File: src/rtl/srdl_intr_reg_if.sv
// ============================================================================
//  Module      : srdl_intr_reg_if
//  Description : Software access bus for the interrupt register block.
//                The master drives access/strobe/address/write data. The
//                slave returns registered read data and a read-valid pulse.
//  Revision    : 1.0 - initial release
// ============================================================================
`default_nettype none

interface srdl_intr_reg_if #(
    parameter int WIDTH = 8
);
    logic             acc;
    logic             rd;
    logic             wr;
    logic [1:0]       sw_addr;
    logic [WIDTH-1:0] sw_wdata;
    logic [WIDTH-1:0] sw_rdata;
    logic             rd_valid;

    modport master (
        output acc, rd, wr, sw_addr, sw_wdata,
        input  sw_rdata, rd_valid
    );

    modport slave (
        input  acc, rd, wr, sw_addr, sw_wdata,
        output sw_rdata, rd_valid
    );
endinterface

`default_nettype wire

File: src/rtl/srdl_intr_reg.sv
// ============================================================================
//  Module      : srdl_intr_reg
//  Description : Interrupt status register block. Each source bit can be
//                level, rising, falling or any-edge detected. The block has
//                a sticky STATUS register (write-1-to-clear), an ENABLE mask,
//                a TEST set port and a saturating event counter. It drives a
//                registered irq with an optional low-time holdoff.
//  Revision    : 1.0 - initial release
// ============================================================================
`default_nettype none

module srdl_intr_reg #(
    parameter int                   WIDTH        = 8,
    parameter logic [2*WIDTH-1:0]   MODE         = '0,
    parameter logic [WIDTH-1:0]     ENABLE_RESET = '1,
    parameter int                   HOLDOFF      = 0,
    parameter int                   CNTW         = 8
) (
    input  wire logic             clk,
    input  wire logic             rst,
    input  wire logic [WIDTH-1:0] hw_in_i,
    srdl_intr_reg_if.slave        bus,
    output logic                  irq_o,
    output logic [WIDTH-1:0]      status_o
);

    // Holdoff counter must be at least one bit wide even when HOLDOFF is 0.
    localparam int              HOLDW       = (HOLDOFF > 0) ? $clog2(HOLDOFF + 1) : 1;
    localparam logic [HOLDW-1:0] c_HOLD_LOAD = HOLDW'(HOLDOFF);
    localparam logic [CNTW-1:0]  c_CNT_MAX   = '1;

    localparam logic [1:0] c_ADDR_STATUS = 2'd0;
    localparam logic [1:0] c_ADDR_ENABLE = 2'd1;
    localparam logic [1:0] c_ADDR_TEST   = 2'd2;
    localparam logic [1:0] c_ADDR_COUNT  = 2'd3;

    logic [WIDTH-1:0] hw_q;
    logic [WIDTH-1:0] status_q,   status_d;
    logic [WIDTH-1:0] enable_q,   enable_d;
    logic [WIDTH-1:0] sw_rdata_q, sw_rdata_d;
    logic [CNTW-1:0]  count_q,    count_d;
    logic [HOLDW-1:0] hold_q,     hold_d;
    logic             irq_q,      irq_d;
    logic             rd_valid_q, rd_valid_d;

    logic [WIDTH-1:0] w_event;
    logic [WIDTH-1:0] w_clr;
    logic [WIDTH-1:0] w_tset;
    logic [WIDTH-1:0] w_cnt_rd;
    logic [WIDTH-1:0] w_rd_mux;
    logic             w_wr_en;
    logic             w_rd_en;

    assign w_wr_en = bus.acc & bus.wr;
    assign w_rd_en = bus.acc & bus.rd;

    // Per-bit event detection; the mode of each bit is fixed at elaboration.
    genvar gi;
    generate
        for (gi = 0; gi < WIDTH; gi++) begin : g_evt
            localparam logic [1:0] c_MODE = MODE[2*gi +: 2];
            assign w_event[gi] =
                (c_MODE == 2'b00) ? hw_in_i[gi] :
                (c_MODE == 2'b01) ? (hw_in_i[gi] & ~hw_q[gi]) :
                (c_MODE == 2'b10) ? (~hw_in_i[gi] & hw_q[gi]) :
                                    (hw_in_i[gi] ^ hw_q[gi]);
        end
    endgenerate

    // COUNT is presented zero-extended, or truncated when wider than the bus.
    generate
        if (CNTW >= WIDTH) begin : g_cnt_trunc
            assign w_cnt_rd = count_q[WIDTH-1:0];
        end else begin : g_cnt_ext
            assign w_cnt_rd = {{(WIDTH-CNTW){1'b0}}, count_q};
        end
    endgenerate

    // Next-state logic for registers, counter, read path and irq holdoff.
    always_comb begin
        w_clr      = (w_wr_en && bus.sw_addr == c_ADDR_STATUS) ? bus.sw_wdata : '0;
        w_tset     = (w_wr_en && bus.sw_addr == c_ADDR_TEST)   ? bus.sw_wdata : '0;

        // Event and test-set are OR-ed after the clear, so set wins.
        status_d   = (status_q & ~w_clr) | w_event | w_tset;

        enable_d   = (w_wr_en && bus.sw_addr == c_ADDR_ENABLE) ? bus.sw_wdata : enable_q;

        count_d    = count_q;
        if (w_wr_en && bus.sw_addr == c_ADDR_COUNT) begin
            count_d = '0;
        end else if ((|(w_event & enable_q)) && (count_q != c_CNT_MAX)) begin
            count_d = count_q + CNTW'(1);
        end

        case (bus.sw_addr)
            c_ADDR_STATUS: w_rd_mux = status_q;
            c_ADDR_ENABLE: w_rd_mux = enable_q;
            c_ADDR_TEST:   w_rd_mux = '0;
            default:       w_rd_mux = w_cnt_rd;
        endcase
        sw_rdata_d = w_rd_en ? w_rd_mux : sw_rdata_q;
        rd_valid_d = w_rd_en;

        irq_d      = (|(status_q & enable_q)) && (hold_q == '0);

        hold_d     = hold_q;
        if (irq_q && !irq_d) begin
            hold_d = c_HOLD_LOAD;
        end else if (hold_q != '0) begin
            hold_d = hold_q - HOLDW'(1);
        end
    end

    // State registers with synchronous reset overriding all bus activity.
    always_ff @(posedge clk) begin
        if (rst) begin
            hw_q       <= '0;
            status_q   <= '0;
            enable_q   <= ENABLE_RESET;
            count_q    <= '0;
            hold_q     <= '0;
            irq_q      <= 1'b0;
            sw_rdata_q <= '0;
            rd_valid_q <= 1'b0;
        end else begin
            hw_q       <= hw_in_i;
            status_q   <= status_d;
            enable_q   <= enable_d;
            count_q    <= count_d;
            hold_q     <= hold_d;
            irq_q      <= irq_d;
            sw_rdata_q <= sw_rdata_d;
            rd_valid_q <= rd_valid_d;
        end
    end

    assign bus.sw_rdata = sw_rdata_q;
    assign bus.rd_valid = rd_valid_q;
    assign irq_o        = irq_q;
    assign status_o     = status_q;

endmodule

`default_nettype wire
File: src/flat_wrapper.sv
// flat-port wrapper written by rule: the top's interface ports become plain ports
module srdl_intr_reg_flat 
#(
    parameter int                   WIDTH        = 8,
    parameter logic [2*WIDTH-1:0]   MODE         = '0,
    parameter logic [WIDTH-1:0]     ENABLE_RESET = '1,
    parameter int                   HOLDOFF      = 0,
    parameter int                   CNTW         = 8
)
  (clk, rst, hw_in_i, irq_o, status_o, bus_acc, bus_rd, bus_wr, bus_sw_addr, bus_sw_wdata, bus_sw_rdata, bus_rd_valid);
  srdl_intr_reg_if #(.WIDTH(WIDTH)) bus_i ();
  input  wire logic clk;
  input  wire logic rst;
  input  wire logic [WIDTH-1:0] hw_in_i;
  output logic irq_o;
  output logic [WIDTH-1:0] status_o;
  input wire logic [$bits(bus_i.acc)-1:0] bus_acc;
  input wire logic [$bits(bus_i.rd)-1:0] bus_rd;
  input wire logic [$bits(bus_i.wr)-1:0] bus_wr;
  input wire logic [$bits(bus_i.sw_addr)-1:0] bus_sw_addr;
  input wire logic [$bits(bus_i.sw_wdata)-1:0] bus_sw_wdata;
  output wire logic [$bits(bus_i.sw_rdata)-1:0] bus_sw_rdata;
  output wire logic [$bits(bus_i.rd_valid)-1:0] bus_rd_valid;
  assign bus_i.acc = bus_acc;
  assign bus_i.rd = bus_rd;
  assign bus_i.wr = bus_wr;
  assign bus_i.sw_addr = bus_sw_addr;
  assign bus_i.sw_wdata = bus_sw_wdata;
  assign bus_sw_rdata = bus_i.sw_rdata;
  assign bus_rd_valid = bus_i.rd_valid;
  srdl_intr_reg #(.WIDTH(WIDTH), .MODE(MODE), .ENABLE_RESET(ENABLE_RESET), .HOLDOFF(HOLDOFF), .CNTW(CNTW)) u_core (.clk(clk), .rst(rst), .hw_in_i(hw_in_i), .bus(bus_i), .irq_o(irq_o), .status_o(status_o));
endmodule
File: config.mk
export PLATFORM = asap7
export DESIGN_NAME = srdl_intr_reg_flat
export DESIGN_NICKNAME = d
export VERILOG_FILES = /design/src/rtl/srdl_intr_reg_if.sv /design/src/rtl/srdl_intr_reg.sv /design/src/flat_wrapper.sv
export SDC_FILE = /design/constraint.sdc
export NUM_CORES = 1
export LEC_CHECK = 0
export BUFFER_PORTS_ARGS = -buffer_cell BUFx3_ASAP7_75t_R
export CAP_MARGIN = 20
export CORE_MARGIN = 0.75
export CORE_UTILIZATION = 45
export CORNER = BC
export CTS_BUF_LIST = BUFx4_ASAP7_75t_R
export CTS_CLUSTER_DIAMETER = 8
export CTS_CLUSTER_SIZE = 24
export DETAILED_ROUTE_END_ITERATION = 10
export PLACE_DENSITY = 0.77
export SETUP_SLACK_MARGIN = 50.0
export SYNTH_ARGS = -nofsm -noshare
export SYNTH_HDL_FRONTEND = slang
export SYNTH_SLANG_ARGS = --single-unit
File: constraint.sdc
# times in ps, capacitances in fF
create_clock -name clk -period 175 [get_ports clk]
set_clock_uncertainty 10 [all_clocks]
set_input_delay 26.25 -clock clk [delete_from_list [all_inputs] [get_ports clk]]
set_output_delay 26.25 -clock clk [all_outputs]
set_load 1 [all_outputs]
==> tab_implementation.tex, run 1 <==
\begin{tabular}{lr}
\hline
Metric & Value \\
\hline
\multicolumn{2}{l}{\textbf{Critical path}} \\
\quad Critical R2R Launch & u\_core.enable\_q[6] \\
\quad Crit. End Element & register \\
\quad Critical path class & reg2reg \\
\quad Critical Path Start & u\_core.enable\_q[6] \\
\quad Top fanout value on the critical path & 7 \\
\quad Slowest Stage Delay on Critical Path & 41 ps \\
\quad Critical path, cell by cell & INVx1 > AO22x1 > OR4x1 > BUFx6f > NAND2x2 > AND3x2 \\
\quad Critical path buffers and inverters & 2 \\
\quad Arrival @ worst endpoint & 197 ps \\
\quad Reg2reg path depth & 6 \\
\quad Crit start category & register \\
\quad Reg2reg end & u\_core.count\_q[1] \\
\quad CP delay by family, top & simple AND/OR/NAND/NOR gates \\
\quad Slowest cell on the critical path & DFFHQNx1\_ASAP7\_75t\_R \\
\quad CP Data Required Time & 198 ps \\
\quad Reg2Reg Setup Slack & 1 ps \\
\multicolumn{2}{l}{\textbf{Synthesis}} \\
\quad Synth top area share & 38.1\% \\
\quad Sequential-to-total area share from yosys stat & 38.1\% \\
\quad Synth top area cells & DFFHQNx1\_ASAP7\_75t\_R (38\%), AO21x1\_ASAP7\_75t\_R (15\%), INVx1\_ASAP7\_75t\_R (5.4\%) \\
\quad Post-synthesis average cell area & 0.120 µm² \\
\quad Number of distinct standard cells referenced by the synthesized netlist & 26 \\
\quad Yosys top cell by area & DFFHQNx1\_ASAP7\_75t\_R \\
\quad Number of synthesis warnings & 1 \\
\quad Synth Net Count & 247 \\
\quad Synthesis-stage register bit count & 35 \\
\quad Gate count after technology mapping & 224 \\
\quad Netlist area before placement & 26.8 µm² \\
\multicolumn{2}{l}{\textbf{Clock tree}} \\
\quad Clock Root Buffer & BUFx4\_ASAP7\_75t\_R \\
\quad Clock transition at the register clock pins on the worst setup and hold paths after CTS & 16 ps \\
\quad Clk Latency, worst-skew pair & 41 ps \\
\quad Clk sink count & 35 \\
\quad CTS tree & built \\
\quad Longest Clk Path Bufs & 2 \\
\quad CTS H-tree lvls & 2 \\
\quad Number of buffers inserted during clock tree synthesis & 5 \\
\multicolumn{2}{l}{\textbf{Timing}} \\
\quad Final worst-path cycle share & 99.2\% \\
\quad Remaining max-slew budget at the tightest pin & 77.5\% \\
\quad Max Clk Rate & 5760 MHz \\
\quad Max-slew violation count & 0 \\
\quad Worst-case hold slack & 1.31 ps \\
\quad RSZ-0062 raised after global routing & true \\
\quad Tightest Pin Transition & 72.1 ps \\
\quad Setup-failing EPs final & 0 \\
\quad Hold violation total from the final report & 0 \\
\quad Shortest period the worst path allows & 174 ps \\
\multicolumn{2}{l}{\textbf{Final layout}} \\
\quad Share of post-route cells with drive strength above 1 & 46.0\% \\
\quad Net count reported at finish & 323 \\
\quad Final design utilization & 60.7\% \\
\quad Fillers & 303 \\
\quad Antenna cell count & 0 \\
\quad Synth-to-layout area growth & 31.5\% \\
\multicolumn{2}{l}{\textbf{Global routing}} \\
\quad Global-route layer with the greatest usage & M2 \\
\quad M4 usage in global routing & 3.28\% \\
\quad Global router's overall resource usage & 8.38\% \\
\quad GRT M3 Usage & 15.8\% \\
\quad Global-route wire length before repair & 906 µm \\
\quad Pin count of the biggest net entering global routing & 19 \\
\quad Remaining Overflow, GRT & 0 \\
\quad Vias in the first global route & 2057 \\
\quad M2 layer usage reported by global route & 18.7\% \\
\multicolumn{2}{l}{\textbf{Place}} \\
\quad Number of buffers inserted by port buffering & 40 \\
\quad Final estimated routing congestion in global placement & 0.550 \\
\quad Post-DP HPWL & 417 µm \\
\multicolumn{2}{l}{\textbf{Floorplanning}} \\
\quad Initial core utilization & 46.2\% \\
\quad Chip Height & 9.21 µm \\
\quad I/O pin count & 41 \\
\quad Die extent in x & 9.21 µm \\
\quad FP Rows & 28 \\
\quad Core ar. & 58.0 µm² \\
\quad Floorplan die area & 84.9 µm² \\
\multicolumn{2}{l}{\textbf{Run status}} \\
\quad Run status & complete, no violations \\
\multicolumn{2}{l}{\textbf{Detailed routing}} \\
\quad Number of violations reported at the end of detailed-routing iteration 0 & 36 \\
\quad Number of routed nets with antenna violations & 0 \\
\quad Number of iterations in the first detailed-routing pass & 4 \\
\quad Vias & 2236 \\
\quad Routed wire length & 570 µm \\
\quad WL/cell & 1.60 µm \\
\quad DRC errors left & 0 \\
\quad Routed vias/inst & 6.28 \\
\multicolumn{2}{l}{\textbf{Hold path}} \\
\quad Destination of the worst hold path & u\_core.status\_o[6] \\
\quad Worst Min Path Start & hw\_in\_i[6] \\
\quad Min-delay worst type & in2reg \\
\quad Number of cells traversed by the worst hold path & 3 \\
\multicolumn{2}{l}{\textbf{Power and ir drop}} \\
\quad Maximum vdd ir drop & 0.00388 V \\
\quad Leak & 0.0226 µW \\
\quad Power density cells & 18300 nW/µm² \\
\multicolumn{2}{l}{\textbf{Run}} \\
\quad Maxcap violations & 0 \\
\hline
\end{tabular}
[timing repair]
item,4_1_cts,5_1_grt
cloned,0,1
hold buffers,9,0
setup buffers,11,4
endpoints found under the hold margin,16,0
endpoints found under the setup margin,35,35
pin swaps,1,6
gates resized for setup,0,3
[worst max-delay path by stage]
| stage | end | slack (ps) | depth (start not counted) |
|---|---|---|---|
| after floorplan | u_core.count_q[0] | 0.2 | 6 |
| after global placement | u_core.count_q[0] | 4 | 6 |
| after detailed placement | u_core.count_q[6] | 3 | 6 |
| after CTS | u_core.count_q[1] | 6 | 6 |
| after global routing | u_core.count_q[6] | -1 | 6 |
| final | u_core.count_q[1] | 1 | 6 |
[through the flow]
stage               power, µW  instances  setup TNS [ps]  setup WS [ps]  cell area [µm²]
global placement          463        324               0           3.71             32.4
global route              661        356           -2.93          -1.25             35.2
floorplan                 428        224               0          0.182             27.9
CTS                       641        351               0           5.87             34.7
detailed placement        463        324               0           2.67             32.4
finish                    644        356               0           1.46             35.2
[layout by cell type (no fill, tap or decap)]
| cell | Yosys | routed |
|---|---|---|
| AO22x1_ASAP7_75t_R | 8 | 7 |
| DFFHQNx1_ASAP7_75t_R | 35 | 35 |
| AND2x4_ASAP7_75t_R | 0 | 1 |
| NAND2x2_ASAP7_75t_R | 2 | 5 |
| BUFx2_ASAP7_75t_R | 4 | 10 |
| BUFx6f_ASAP7_75t_R | 1 | 1 |
| AND3x1_ASAP7_75t_R | 7 | 7 |
| OR2x2_ASAP7_75t_R | 10 | 10 |
| NAND3x1_ASAP7_75t_R | 1 | 1 |
| NOR2x1_ASAP7_75t_R | 8 | 8 |
| AO22x2_ASAP7_75t_R | 0 | 1 |
| TIELOx1_ASAP7_75t_R | 1 | 1 |
| OA21x2_ASAP7_75t_R | 9 | 9 |
| OR5x1_ASAP7_75t_R | 1 | 1 |
| BUFx3_ASAP7_75t_R | 4 | 69 |
| AOI21x1_ASAP7_75t_R | 9 | 9 |
| OR3x1_ASAP7_75t_R | 1 | 1 |
| AND3x2_ASAP7_75t_R | 4 | 4 |
| AND4x1_ASAP7_75t_R | 5 | 4 |
| AND4x2_ASAP7_75t_R | 0 | 1 |
| OA211x2_ASAP7_75t_R | 9 | 9 |
| BUFx4_ASAP7_75t_R | 0 | 5 |
| AO21x1_ASAP7_75t_R | 46 | 46 |
| INVx2_ASAP7_75t_R | 5 | 8 |
| AND2x2_ASAP7_75t_R | 6 | 5 |
| OAI21x1_ASAP7_75t_R | 8 | 8 |
| INVx1_ASAP7_75t_R | 33 | 32 |
| OR4x1_ASAP7_75t_R | 2 | 2 |
[registers in the layout, summed over array words and instances (netlist names)]
signal               cells
u_core.status_o          8
u_core.bus.sw_rdata      8
u_core.irq_o             1
u_core.hold_q            1
u_core.enable_q          8
u_core.count_q           8
u_core.bus.rd_valid      1
[tightest hold or removal path, stage by stage]
cell                delay [ps]
BUFx3_ASAP7_75t_R           10
AO21x1_ASAP7_75t_R          12
OA21x2_ASAP7_75t_R          16
[cell families (layout without fill, tap and decap cells)]
family	count (synthesis)	after routing	synth area share, %
other cells	1	1	0.163
buf+inv	49	125	10.3
flops	35	35	38.1
compound gates	89	89	33.7
simple gates	50	50	17.7
[layer usage]
metal	vias to the layer above	wire, µm
M1	907	-
M2	1148	214
M3	158	266
M4	23	71
M5	0	17
M6	0	0
M7	-	0
[cell usage after synthesis]
library cell and count:
AND4x1_ASAP7_75t_R 5, BUFx3_ASAP7_75t_R 4, NAND2x2_ASAP7_75t_R 2, OR2x2_ASAP7_75t_R 10
AOI21x1_ASAP7_75t_R 9, OA211x2_ASAP7_75t_R 9, OR4x1_ASAP7_75t_R 2, AND2x2_ASAP7_75t_R 6
BUFx2_ASAP7_75t_R 4, OAI21x1_ASAP7_75t_R 8, INVx1_ASAP7_75t_R 33, AO22x1_ASAP7_75t_R 8
NAND2x1_ASAP7_75t_R 3, DFFHQNx1_ASAP7_75t_R 35, AND3x2_ASAP7_75t_R 4, BUFx4f_ASAP7_75t_R 2
BUFx6f_ASAP7_75t_R 1, NAND3x1_ASAP7_75t_R 1, INVx2_ASAP7_75t_R 5, AND3x1_ASAP7_75t_R 7
AO21x1_ASAP7_75t_R 46, OR3x1_ASAP7_75t_R 1, TIELOx1_ASAP7_75t_R 1, NOR2x1_ASAP7_75t_R 8
OA21x2_ASAP7_75t_R 9, OR5x1_ASAP7_75t_R 1
[final cells by class]
cell class,count,area [µm²],area share [%]
Timing Repair Buffer,80,6.91,19.6
Tap cell,56,1.63,4.64
Sequential cell,35,10.2,29.0
Inverter,38,1.75,4.97
Tie cell,1,0.0437,0.124
Clock inverter,2,0.117,0.331
Multi-Input combinational cell,139,14.0,39.9
Clock buffer,5,0.510,1.45
[power by group]
group          internal, µW  switching, µW
registers               316           6.90
clock network          72.2            100
logic                  81.5           66.6
total                   470            173
Power figures use the tool's default switching activity.
==> run 2: changes to the inputs <==
--- a/config.mk
+++ b/config.mk
@@ -14,7 +14,7 @@
 export CTS_CLUSTER_DIAMETER = 8
 export CTS_CLUSTER_SIZE = 24
 export DETAILED_ROUTE_END_ITERATION = 10
-export PLACE_DENSITY = 0.77
+export PLACE_DENSITY = 0.74
 export SETUP_SLACK_MARGIN = 50.0
 export SYNTH_ARGS = -nofsm -noshare
 export SYNTH_HDL_FRONTEND = slang
==> tab_implementation.tex, run 2 (synthesized netlist as in run 1, its figures left out) <==
\begin{tabular}{lr}
\hline
Metric & Value \\
\hline
\multicolumn{2}{l}{\textbf{Run status}} \\
\quad Run status & complete, no violations \\
\multicolumn{2}{l}{\textbf{Floorplanning}} \\
\quad I/O pin count & 41 (unchanged) \\
\quad Floorplan die area & 84.9 µm² (unchanged) \\
\quad Chip Height & 9.21 µm (unchanged) \\
\quad Initial core utilization & 46.2\% (unchanged) \\
\quad Core ar. & 58.0 µm² (unchanged) \\
\quad Die extent in x & 9.21 µm (unchanged) \\
\quad FP Rows & 28 (unchanged) \\
\multicolumn{2}{l}{\textbf{Global routing}} \\
\quad Remaining Overflow, GRT & 0 (unchanged) \\
\quad Global router's overall resource usage & 8.59\% (+0.22 points) \\
\quad Pin count of the biggest net entering global routing & 19 (unchanged) \\
\quad Global-route wire length before repair & 937 µm (+3.4\%) \\
\quad Vias in the first global route & 2154 (+4.7\%) \\
\multicolumn{2}{l}{\textbf{Place}} \\
\quad Post-placement setup slack & 1.34 ps (-1.33 ps) \\
\quad Post-DP HPWL & 437 µm (+4.8\%) \\
\quad Post-DP Area & 32.6 µm² (+0.45\%) \\
\quad Final estimated routing congestion in global placement & 0.530 (-3.7\%) \\
\quad Number of buffers inserted by port buffering & 40 (unchanged) \\
\multicolumn{2}{l}{\textbf{Power and ir drop}} \\
\quad Total net switching power & 175 µW (+1.1\%) \\
\quad Maximum vdd ir drop & 0.00511 V (+32\%) \\
\quad Switching power share of the total & 26.7\% (-0.27 points) \\
\quad Post-layout power & 657 µW (+2.1\%) \\
\quad Sequential group share of total power & 49.2\% (-1.0 points) \\
\quad Part of the power in the clock network & 28.5\% (+1.7 points) \\
\quad Power density cells & 18700 nW/µm² (+2.3\%) \\
\quad Share of power burned in combinational logic & 22.3\% (-0.7 points) \\
\quad Leak & 0.0226 µW (+0.15\%) \\
\quad Internal portion of total power & 482 µW (+2.5\%) \\
\multicolumn{2}{l}{\textbf{Run}} \\
\quad Maxcap violations & 0 (unchanged) \\
\multicolumn{2}{l}{\textbf{Critical path}} \\
\quad CP delay by family, top & simple AND/OR/NAND/NOR gates \\
\quad Top fanout value on the critical path & 7 (unchanged) \\
\quad Critical path buffers and inverters & 2 (unchanged) \\
\quad Crit. End Element & register \\
\quad Reg2reg path depth & 6 (unchanged) \\
\quad Critical path class & reg2reg \\
\quad Slowest cell on the critical path & DFFHQNx1\_ASAP7\_75t\_R \\
\quad Arrival @ worst endpoint & 196 ps (about the same) \\
\quad Critical path, cell by cell & INVx2 > AO22x2 > OR4x1 > BUFx6f > NAND2x2 > AND3x2 \\
\quad Crit start category & register \\
\quad Slowest Stage Delay on Critical Path & 43 ps (+2 ps) \\
\quad Cell depth of the worst setup path & 6 (unchanged) \\
\quad CP Data Required Time & 199 ps (about the same) \\
\multicolumn{2}{l}{\textbf{Clock tree}} \\
\quad CTS tree & built \\
\quad Clock Root Buffer & BUFx4\_ASAP7\_75t\_R \\
\quad Number of buffers inserted during clock tree synthesis & 5 (unchanged) \\
\quad Clk sink count & 35 (unchanged) \\
\quad Clk Latency, worst-skew pair & 41 ps (about the same) \\
\quad Longest Clk Path Bufs & 2 (unchanged) \\
\quad CTS H-tree lvls & 2 (unchanged) \\
\quad Clock transition at the register clock pins on the worst setup and hold paths after CTS & 16 ps (about the same) \\
\multicolumn{2}{l}{\textbf{Final layout}} \\
\quad Most frequent cells in the layout & BUFx3\_ASAP7\_75t\_R (66), AO21x1\_ASAP7\_75t\_R (46), DFFHQNx1\_ASAP7\_75t\_R (35) \\
\quad Antenna cell count & 0 (unchanged) \\
\quad Fillers & 319 (+5.3\%) \\
\quad Design Area, Final & 35.2 µm² (-0.12\%) \\
\quad Net count reported at finish & 321 (-0.62\%) \\
\quad Synth-to-layout area growth & 31.3\% \\
\quad Share of post-route cells with drive strength above 1 & 46.2\% (+0.15 points) \\
\quad Most common cell after layout, fill and taps aside & BUFx3\_ASAP7\_75t\_R \\
\multicolumn{2}{l}{\textbf{Timing}} \\
\quad Remaining max-slew budget at the tightest pin & 83.6\% (+6.1 points) \\
\quad RSZ-0062 raised after global routing & true \\
\quad Worst setup margin & 2.51 ps (+1.06 ps) \\
\quad Setup-failing EPs final & 0 (unchanged) \\
\quad Hold violation total from the final report & 0 (unchanged) \\
\quad Final worst-path cycle share & 98.6\% (-0.61 points) \\
\quad Tightest Pin Transition & 52.5 ps (-19.6 ps) \\
\quad Shortest period the worst path allows & 172 ps (-1.06 ps) \\
\quad Max-slew violation count & 0 (unchanged) \\
\quad Max Clk Rate & 5800 MHz (+0.61\%) \\
\multicolumn{2}{l}{\textbf{Detailed routing}} \\
\quad Number of routed nets with antenna violations & 0 (unchanged) \\
\quad Number of violations reported at the end of detailed-routing iteration 0 & 14 (-61\%) \\
\quad Routed vias/inst & 6.16 (-2.0\%) \\
\quad Number of iterations in the first detailed-routing pass & 3 (-1) \\
\quad WL/cell & 1.61 µm (+0.81\%) \\
\quad DRC errors left & 0 (unchanged) \\
\quad Vias & 2186 (-2.2\%) \\
\quad Routed wire length & 573 µm (+0.53\%) \\
\multicolumn{2}{l}{\textbf{Hold path}} \\
\quad Number of cells traversed by the worst hold path & 3 (unchanged) \\
\quad Min-delay worst type & in2reg \\
\hline
\end{tabular}
==> run 2: repair_timing <==
item / CTS / global route
hold endpoints to repair: 16 / 0
gates resized for setup: 1 / 3
pin swaps: 0 / 2
gates cloned: 0 / 1
endpoints found under the setup margin: 34 / 35
setup buffers: 10 / 2
hold buffers: 9 / 0
==> run 2: area by class of cell <==
cell class | count | area, µm² | area share (%)
Tie cell | 1 | 0.0437 | 0.124
Tap cell | 56 | 1.63 | 4.64
Clock inverter | 2 | 0.117 | 0.332
Timing Repair Buffer | 78 | 6.79 | 19.3
Inverter | 38 | 1.76 | 5.02
Clock buffer | 6 | 0.612 | 1.74
Sequential cell | 35 | 10.2 | 29.0
Multi-Input combinational cell | 139 | 14.0 | 39.8
==> run 2: routing by layer <==
metal | vias to the layer above | track usage, % | routed length (µm)
M1 | 904 | - | -
M2 | 1136 | 19.1 | 227
M3 | 125 | 17.4 | 274
M4 | 21 | 2.76 | 57
M5 | 0 | 2.44 | 13
M6 | 0 | 0 | 0
M7 | - | 0 | 0
==> run 2: worst min-delay path, stage by stage <==
cell and delay [ps]:
BUFx3_ASAP7_75t_R 10, AO21x1_ASAP7_75t_R 12, OA21x2_ASAP7_75t_R 16
==> run 2: final timing paths <==
check | slack (ps) | endpoint | from
setup / recovery | 3 | u_core.count_q[1] | u_core.enable_q[2]
hold / removal | 0.9 | u_core.status_o[4] | hw_in_i[4]
setup reg to reg | 3 | u_core.count_q[1] | u_core.enable_q[2]
hold reg to reg | 22 | u_core.irq_o | u_core.hold_q
==> run 2: power by group through the flow <==
| stage | combinational (µW) | sequential (µW) | clock, µW |
|---|---|---|---|
| after floorplan | 91.6 | 336 | 0 |
| after global placement | 126 | 337 | 0 |
| after detailed placement | 127 | 338 | 0 |
| after CTS | 144 | 323 | 189 |
| after global routing | 154 | 324 | 197 |
| final | 147 | 323 | 187 |
==> run 2: per-stage QoR <==
stage / std cells / setup TNS, ps / utilization (%) / hold WS (ps)
2_1_floorplan: 224 / 0 / - / 21.9
3_3_place_gp: 325 / 0 / 56.2 / 22.1
3_5_place_dp: 325 / 0 / 56.2 / 22.2
4_1_cts: 352 / 0 / 60.1 / 0.685
5_1_grt: 355 / -0.445 / 60.7 / 0.220
6_report: 355 / 0 / 60.7 / 0.932
==> run 3: changes to the inputs <==
--- a/config.mk
+++ b/config.mk
@@ -5,6 +5,7 @@
 export SDC_FILE = /design/constraint.sdc
 export NUM_CORES = 1
 export LEC_CHECK = 0
+export ABC_AREA = 1
 export BUFFER_PORTS_ARGS = -buffer_cell BUFx3_ASAP7_75t_R
 export CAP_MARGIN = 20
 export CORE_MARGIN = 0.75
@@ -15,6 +16,7 @@
 export CTS_CLUSTER_SIZE = 24
 export DETAILED_ROUTE_END_ITERATION = 10
 export PLACE_DENSITY = 0.74
+export RECOVER_POWER = 25
 export SETUP_SLACK_MARGIN = 50.0
 export SYNTH_ARGS = -nofsm -noshare
 export SYNTH_HDL_FRONTEND = slang
==> tab_implementation.tex, run 3 <==
\begin{tabular}{lr}
\hline
Metric & Value \\
\hline
\multicolumn{2}{l}{\textbf{Synthesis}} \\
\quad Synth Net Count & 264 (+6.9\%) \\
\quad Synth top area share & 36.2\% (-1.9 points) \\
\quad Most used standard cell by instance count after synthesis & INVx1\_ASAP7\_75t\_R \\
\quad Most frequent cells after synthesis & INVx1\_ASAP7\_75t\_R (56), DFFHQNx1\_ASAP7\_75t\_R (35), AO21x1\_ASAP7\_75t\_R (33) \\
\quad Number of distinct standard cells referenced by the synthesized netlist & 24 (-7.7\%) \\
\quad Post-synthesis average cell area & 0.117 µm² (-2.0\%) \\
\quad Synthesis-stage register bit count & 35 (unchanged) \\
\quad Yosys top cell by area & DFFHQNx1\_ASAP7\_75t\_R \\
\quad Synth async-reset ratio & 0\% (unchanged) \\
\quad Leading register cell type out of synthesis & DFFHQNx1\_ASAP7\_75t\_R \\
\quad Sequential-to-total area share from yosys stat & 36.2\% (-1.9 points) \\
\quad Gate count after technology mapping & 241 (+7.6\%) \\
\quad Synth top area cells & DFFHQNx1\_ASAP7\_75t\_R (36\%), AO21x1\_ASAP7\_75t\_R (10\%), INVx1\_ASAP7\_75t\_R (8.7\%) \\
\quad Netlist area before placement & 28.2 µm² (+5.4\%) \\
\quad Number of synthesis warnings & 1 (unchanged) \\
\multicolumn{2}{l}{\textbf{Critical path}} \\
\quad Crit start category & register \\
\quad Reg2reg end & u\_core.count\_q[2] \\
\quad Critical path, cell by cell & NOR2x2 > NAND2x2 > NOR2x2 > AOI21x1 > BUFx6f > NAND2x1 > AOI21x1 \\
\quad CP delay by family, top & simple AND/OR/NAND/NOR gates \\
\quad Top fanout value on the critical path & 7 (unchanged) \\
\quad Reg2Reg Setup Slack & 24 ps (+22 ps) \\
\quad Arrival @ worst endpoint & 173 ps (-23 ps) \\
\quad Cell depth of the worst setup path & 7 (+1) \\
\quad Slowest cell on the critical path & DFFHQNx1\_ASAP7\_75t\_R \\
\quad CP Data Required Time & 198 ps (about the same) \\
\quad Critical R2R Launch & u\_core.count\_q[1] \\
\quad Critical path buffers and inverters & 1 (-1) \\
\quad Reg2reg path depth & 7 (+1) \\
\quad Critical path class & reg2reg \\
\quad Crit. End Element & register \\
\quad Slowest Stage Delay on Critical Path & 46 ps (+3 ps) \\
\multicolumn{2}{l}{\textbf{Clock tree}} \\
\quad Clk Latency, worst-skew pair & 42 ps (about the same) \\
\quad Clk sink count & 35 (unchanged) \\
\quad CTS tree & built \\
\quad Clock Root Buffer & BUFx4\_ASAP7\_75t\_R \\
\quad CTS H-tree lvls & 2 (unchanged) \\
\quad Longest Clk Path Bufs & 2 (unchanged) \\
\quad Clock transition at the register clock pins on the worst setup and hold paths after CTS & 16 ps (about the same) \\
\quad Number of buffers inserted during clock tree synthesis & 5 (unchanged) \\
\multicolumn{2}{l}{\textbf{Power and ir drop}} \\
\quad Leak & 0.0238 µW (+4.9\%) \\
\quad Internal portion of total power & 487 µW (+1.2\%) \\
\quad Post-layout power & 681 µW (+3.6\%) \\
\quad Share of power burned in combinational logic & 26.0\% (+3.7 points) \\
\quad Switching power share of the total & 28.4\% (+1.7 points) \\
\quad Part of the power in the clock network & 25.9\% (-2.6 points) \\
\quad Power density cells & 17500 nW/µm² (-6.6\%) \\
\quad Maximum vdd ir drop & 0.00352 V (-31\%) \\
\quad Total net switching power & 193 µW (+10\%) \\
\quad Sequential group share of total power & 48.1\% (-1.1 points) \\
\multicolumn{2}{l}{\textbf{Final layout}} \\
\quad Most frequent cells in the layout & BUFx3\_ASAP7\_75t\_R (75), INVx1\_ASAP7\_75t\_R (42), DFFHQNx1\_ASAP7\_75t\_R (34) \\
\quad Post-Layout Cell Count & 398 (+12\%) \\
\quad Antenna cell count & 0 (unchanged) \\
\quad Net count reported at finish & 363 (+13\%) \\
\quad Share of post-route cells with drive strength above 1 & 46.8\% (+0.61 points) \\
\quad Final design utilization & 63.2\% (+2.5 points) \\
\quad Most common cell after layout, fill and taps aside & BUFx3\_ASAP7\_75t\_R \\
\quad Synth-to-layout area growth & 38.2\% \\
\multicolumn{2}{l}{\textbf{Detailed routing}} \\
\quad Number of iterations in the first detailed-routing pass & 3 (unchanged) \\
\quad DRC errors left & 0 (unchanged) \\
\quad Routed wire length & 575 µm (+0.35\%) \\
\quad WL/cell & 1.44 µm (-10\%) \\
\quad Routed vias/inst & 5.73 (-6.9\%) \\
\quad Number of violations reported at the end of detailed-routing iteration 0 & 12 (-2) \\
\quad Number of routed nets with antenna violations & 0 (unchanged) \\
\quad Vias & 2281 (+4.3\%) \\
\multicolumn{2}{l}{\textbf{Timing}} \\
\quad Remaining max-slew budget at the tightest pin & 83.4\% (-0.24 points) \\
\quad Shortest period the worst path allows & 151 ps (-21.6 ps) \\
\quad Setup TNS & 0 ps (unchanged) \\
\quad Max-slew violation count & 0 (unchanged) \\
\quad Max Clk Rate & 6630 MHz (+14\%) \\
\quad Hold violation total from the final report & 0 (unchanged) \\
\quad Tightest Pin Transition & 53.2 ps (+0.759 ps) \\
\quad Setup-failing EPs final & 0 (unchanged) \\
\quad RSZ-0062 raised after global routing & true \\
\quad Final worst-path cycle share & 86.2\% (-12 points) \\
\multicolumn{2}{l}{\textbf{Place}} \\
\quad Placed Cells & 343 (+5.5\%) \\
\quad Post-DP HPWL & 426 µm (-2.5\%) \\
\quad Number of buffers inserted by port buffering & 40 (unchanged) \\
\quad Final estimated routing congestion in global placement & 0.523 (-1.3\%) \\
\multicolumn{2}{l}{\textbf{Hold path}} \\
\quad Destination of the worst hold path & u\_core.status\_o[1] \\
\quad Number of cells traversed by the worst hold path & 4 (+1) \\
\quad Min-delay worst type & in2reg \\
\quad Worst Min Path Start & hw\_in\_i[1] \\
\multicolumn{2}{l}{\textbf{Floorplanning}} \\
\quad Core ar. & 61.7 µm² (+6.5\%) \\
\quad Initial core utilization & 45.7\% (-0.48 points) \\
\quad FP Rows & 29 (+3.6\%) \\
\quad Chip Height & 9.42 µm (+2.2\%) \\
\quad I/O pin count & 41 (unchanged) \\
\quad Floorplan die area & 88.7 µm² (+4.5\%) \\
\quad Die extent in x & 9.42 µm (+2.2\%) \\
\multicolumn{2}{l}{\textbf{Global routing}} \\
\quad Remaining Overflow, GRT & 0 (unchanged) \\
\quad Global-route wire length before repair & 942 µm (+0.53\%) \\
\quad Global router's overall resource usage & 8.44\% (-0.16 points) \\
\quad Vias in the first global route & 2219 (+3.0\%) \\
\quad Pin count of the biggest net entering global routing & 17 (-2) \\
\multicolumn{2}{l}{\textbf{Run status}} \\
\quad Run status & complete, no violations \\
\multicolumn{2}{l}{\textbf{Run}} \\
\quad Maxcap violations & 0 (unchanged) \\
\hline
\end{tabular}
[run 3: changes by cell type after synthesis, sizes merged, moves of 9 or more]
| cell | previous run | this run |
|---|---|---|
| BUF | 11 | 2 |
| OA21 | 9 | 24 |
| NOR2 | 8 | 19 |
| NAND2 | 5 | 16 |
| AO21 | 46 | 34 |
| INV | 38 | 57 |
| AND3 | 11 | 1 |
| OR2 | 10 | 0 |
[run 3: cell type report]
type | count | area, µm²
Fill cell | 355 | 22.7
Timing Repair Buffer | 94 | 8.14
Clock inverter | 2 | 0.117
Sequential cell | 35 | 10.2
Multi-Input combinational cell | 146 | 15.6
Tap cell | 58 | 1.69
Inverter | 57 | 2.71
Tie cell | 1 | 0.0437
Clock buffer | 5 | 0.510
[run 3: cells by family after synthesis]
group	Yosys count	synth area share [%]
AO/OA/AOI/OAI	98	37.2
buffers and inverters	59	9.40
AND/OR/NAND/NOR	45	15.3
flip-flops	35	36.2
XOR/XNOR	3	1.70
other	1	0.155
[run 3: through the flow]
stage / hold WS [ps] / cell area [µm²] / setup WS [ps]
after global placement: 29.0 / 33.9 / 13.4
after floorplan: 16.3 / 28.4 / 3.97
after global routing: 1.11 / 39.0 / 20.2
after detailed placement: 28.9 / 33.9 / 10.4
final: 1.51 / 39.0 / 24.2
after CTS: 0.607 / 38.1 / 26.0
[run 3: layer usage]
metal / vias to the layer above / track usage [%] / wire [µm]
M7: - / 0 / 0
M6: 0 / 0 / 0
M5: 0 / 2.15 / 13
M4: 16 / 3.13 / 49
M3: 104 / 17.2 / 284
M2: 1184 / 18.3 / 228
M1: 977 / - / -
[run 3: power groups by stage]
stage	clock network, µW	logic, µW	registers [µW]
finish	177	177	327
global placement	0	143	337
floorplan	0	96.7	337
CTS	178	169	327
detailed placement	0	143	337
global route	188	186	328
[run 3: repair_timing]
action	in CTS	in global routing
setup endpoints to repair	27	29
pin swaps	11	8
hold buffers	13	0
setup buffers	25	10
gates resized for setup	15	5
cloned	0	0
endpoints found under the hold margin	16	0
[run 3: worst max path at each step]
stage	slack, ps	from	end
finish	24	u_core.count_q[1]	u_core.count_q[2]
global route	20	u_core.count_q[4]	u_core.count_q[2]
CTS	26	u_core.count_q[0]	u_core.count_q[4]
detailed placement	10	u_core.count_q[0]	u_core.count_q[0]
floorplan	4	u_core.count_q[0]	u_core.count_q[0]
global placement	13	u_core.count_q[0]	u_core.count_q[0]
[run 3: tightest hold or removal path: stages]
cell and delay (ps):
BUFx3_ASAP7_75t_R 12, INVx1_ASAP7_75t_R 6, OA21x2_ASAP7_75t_R 13, AOI21x1_ASAP7_75t_R 6
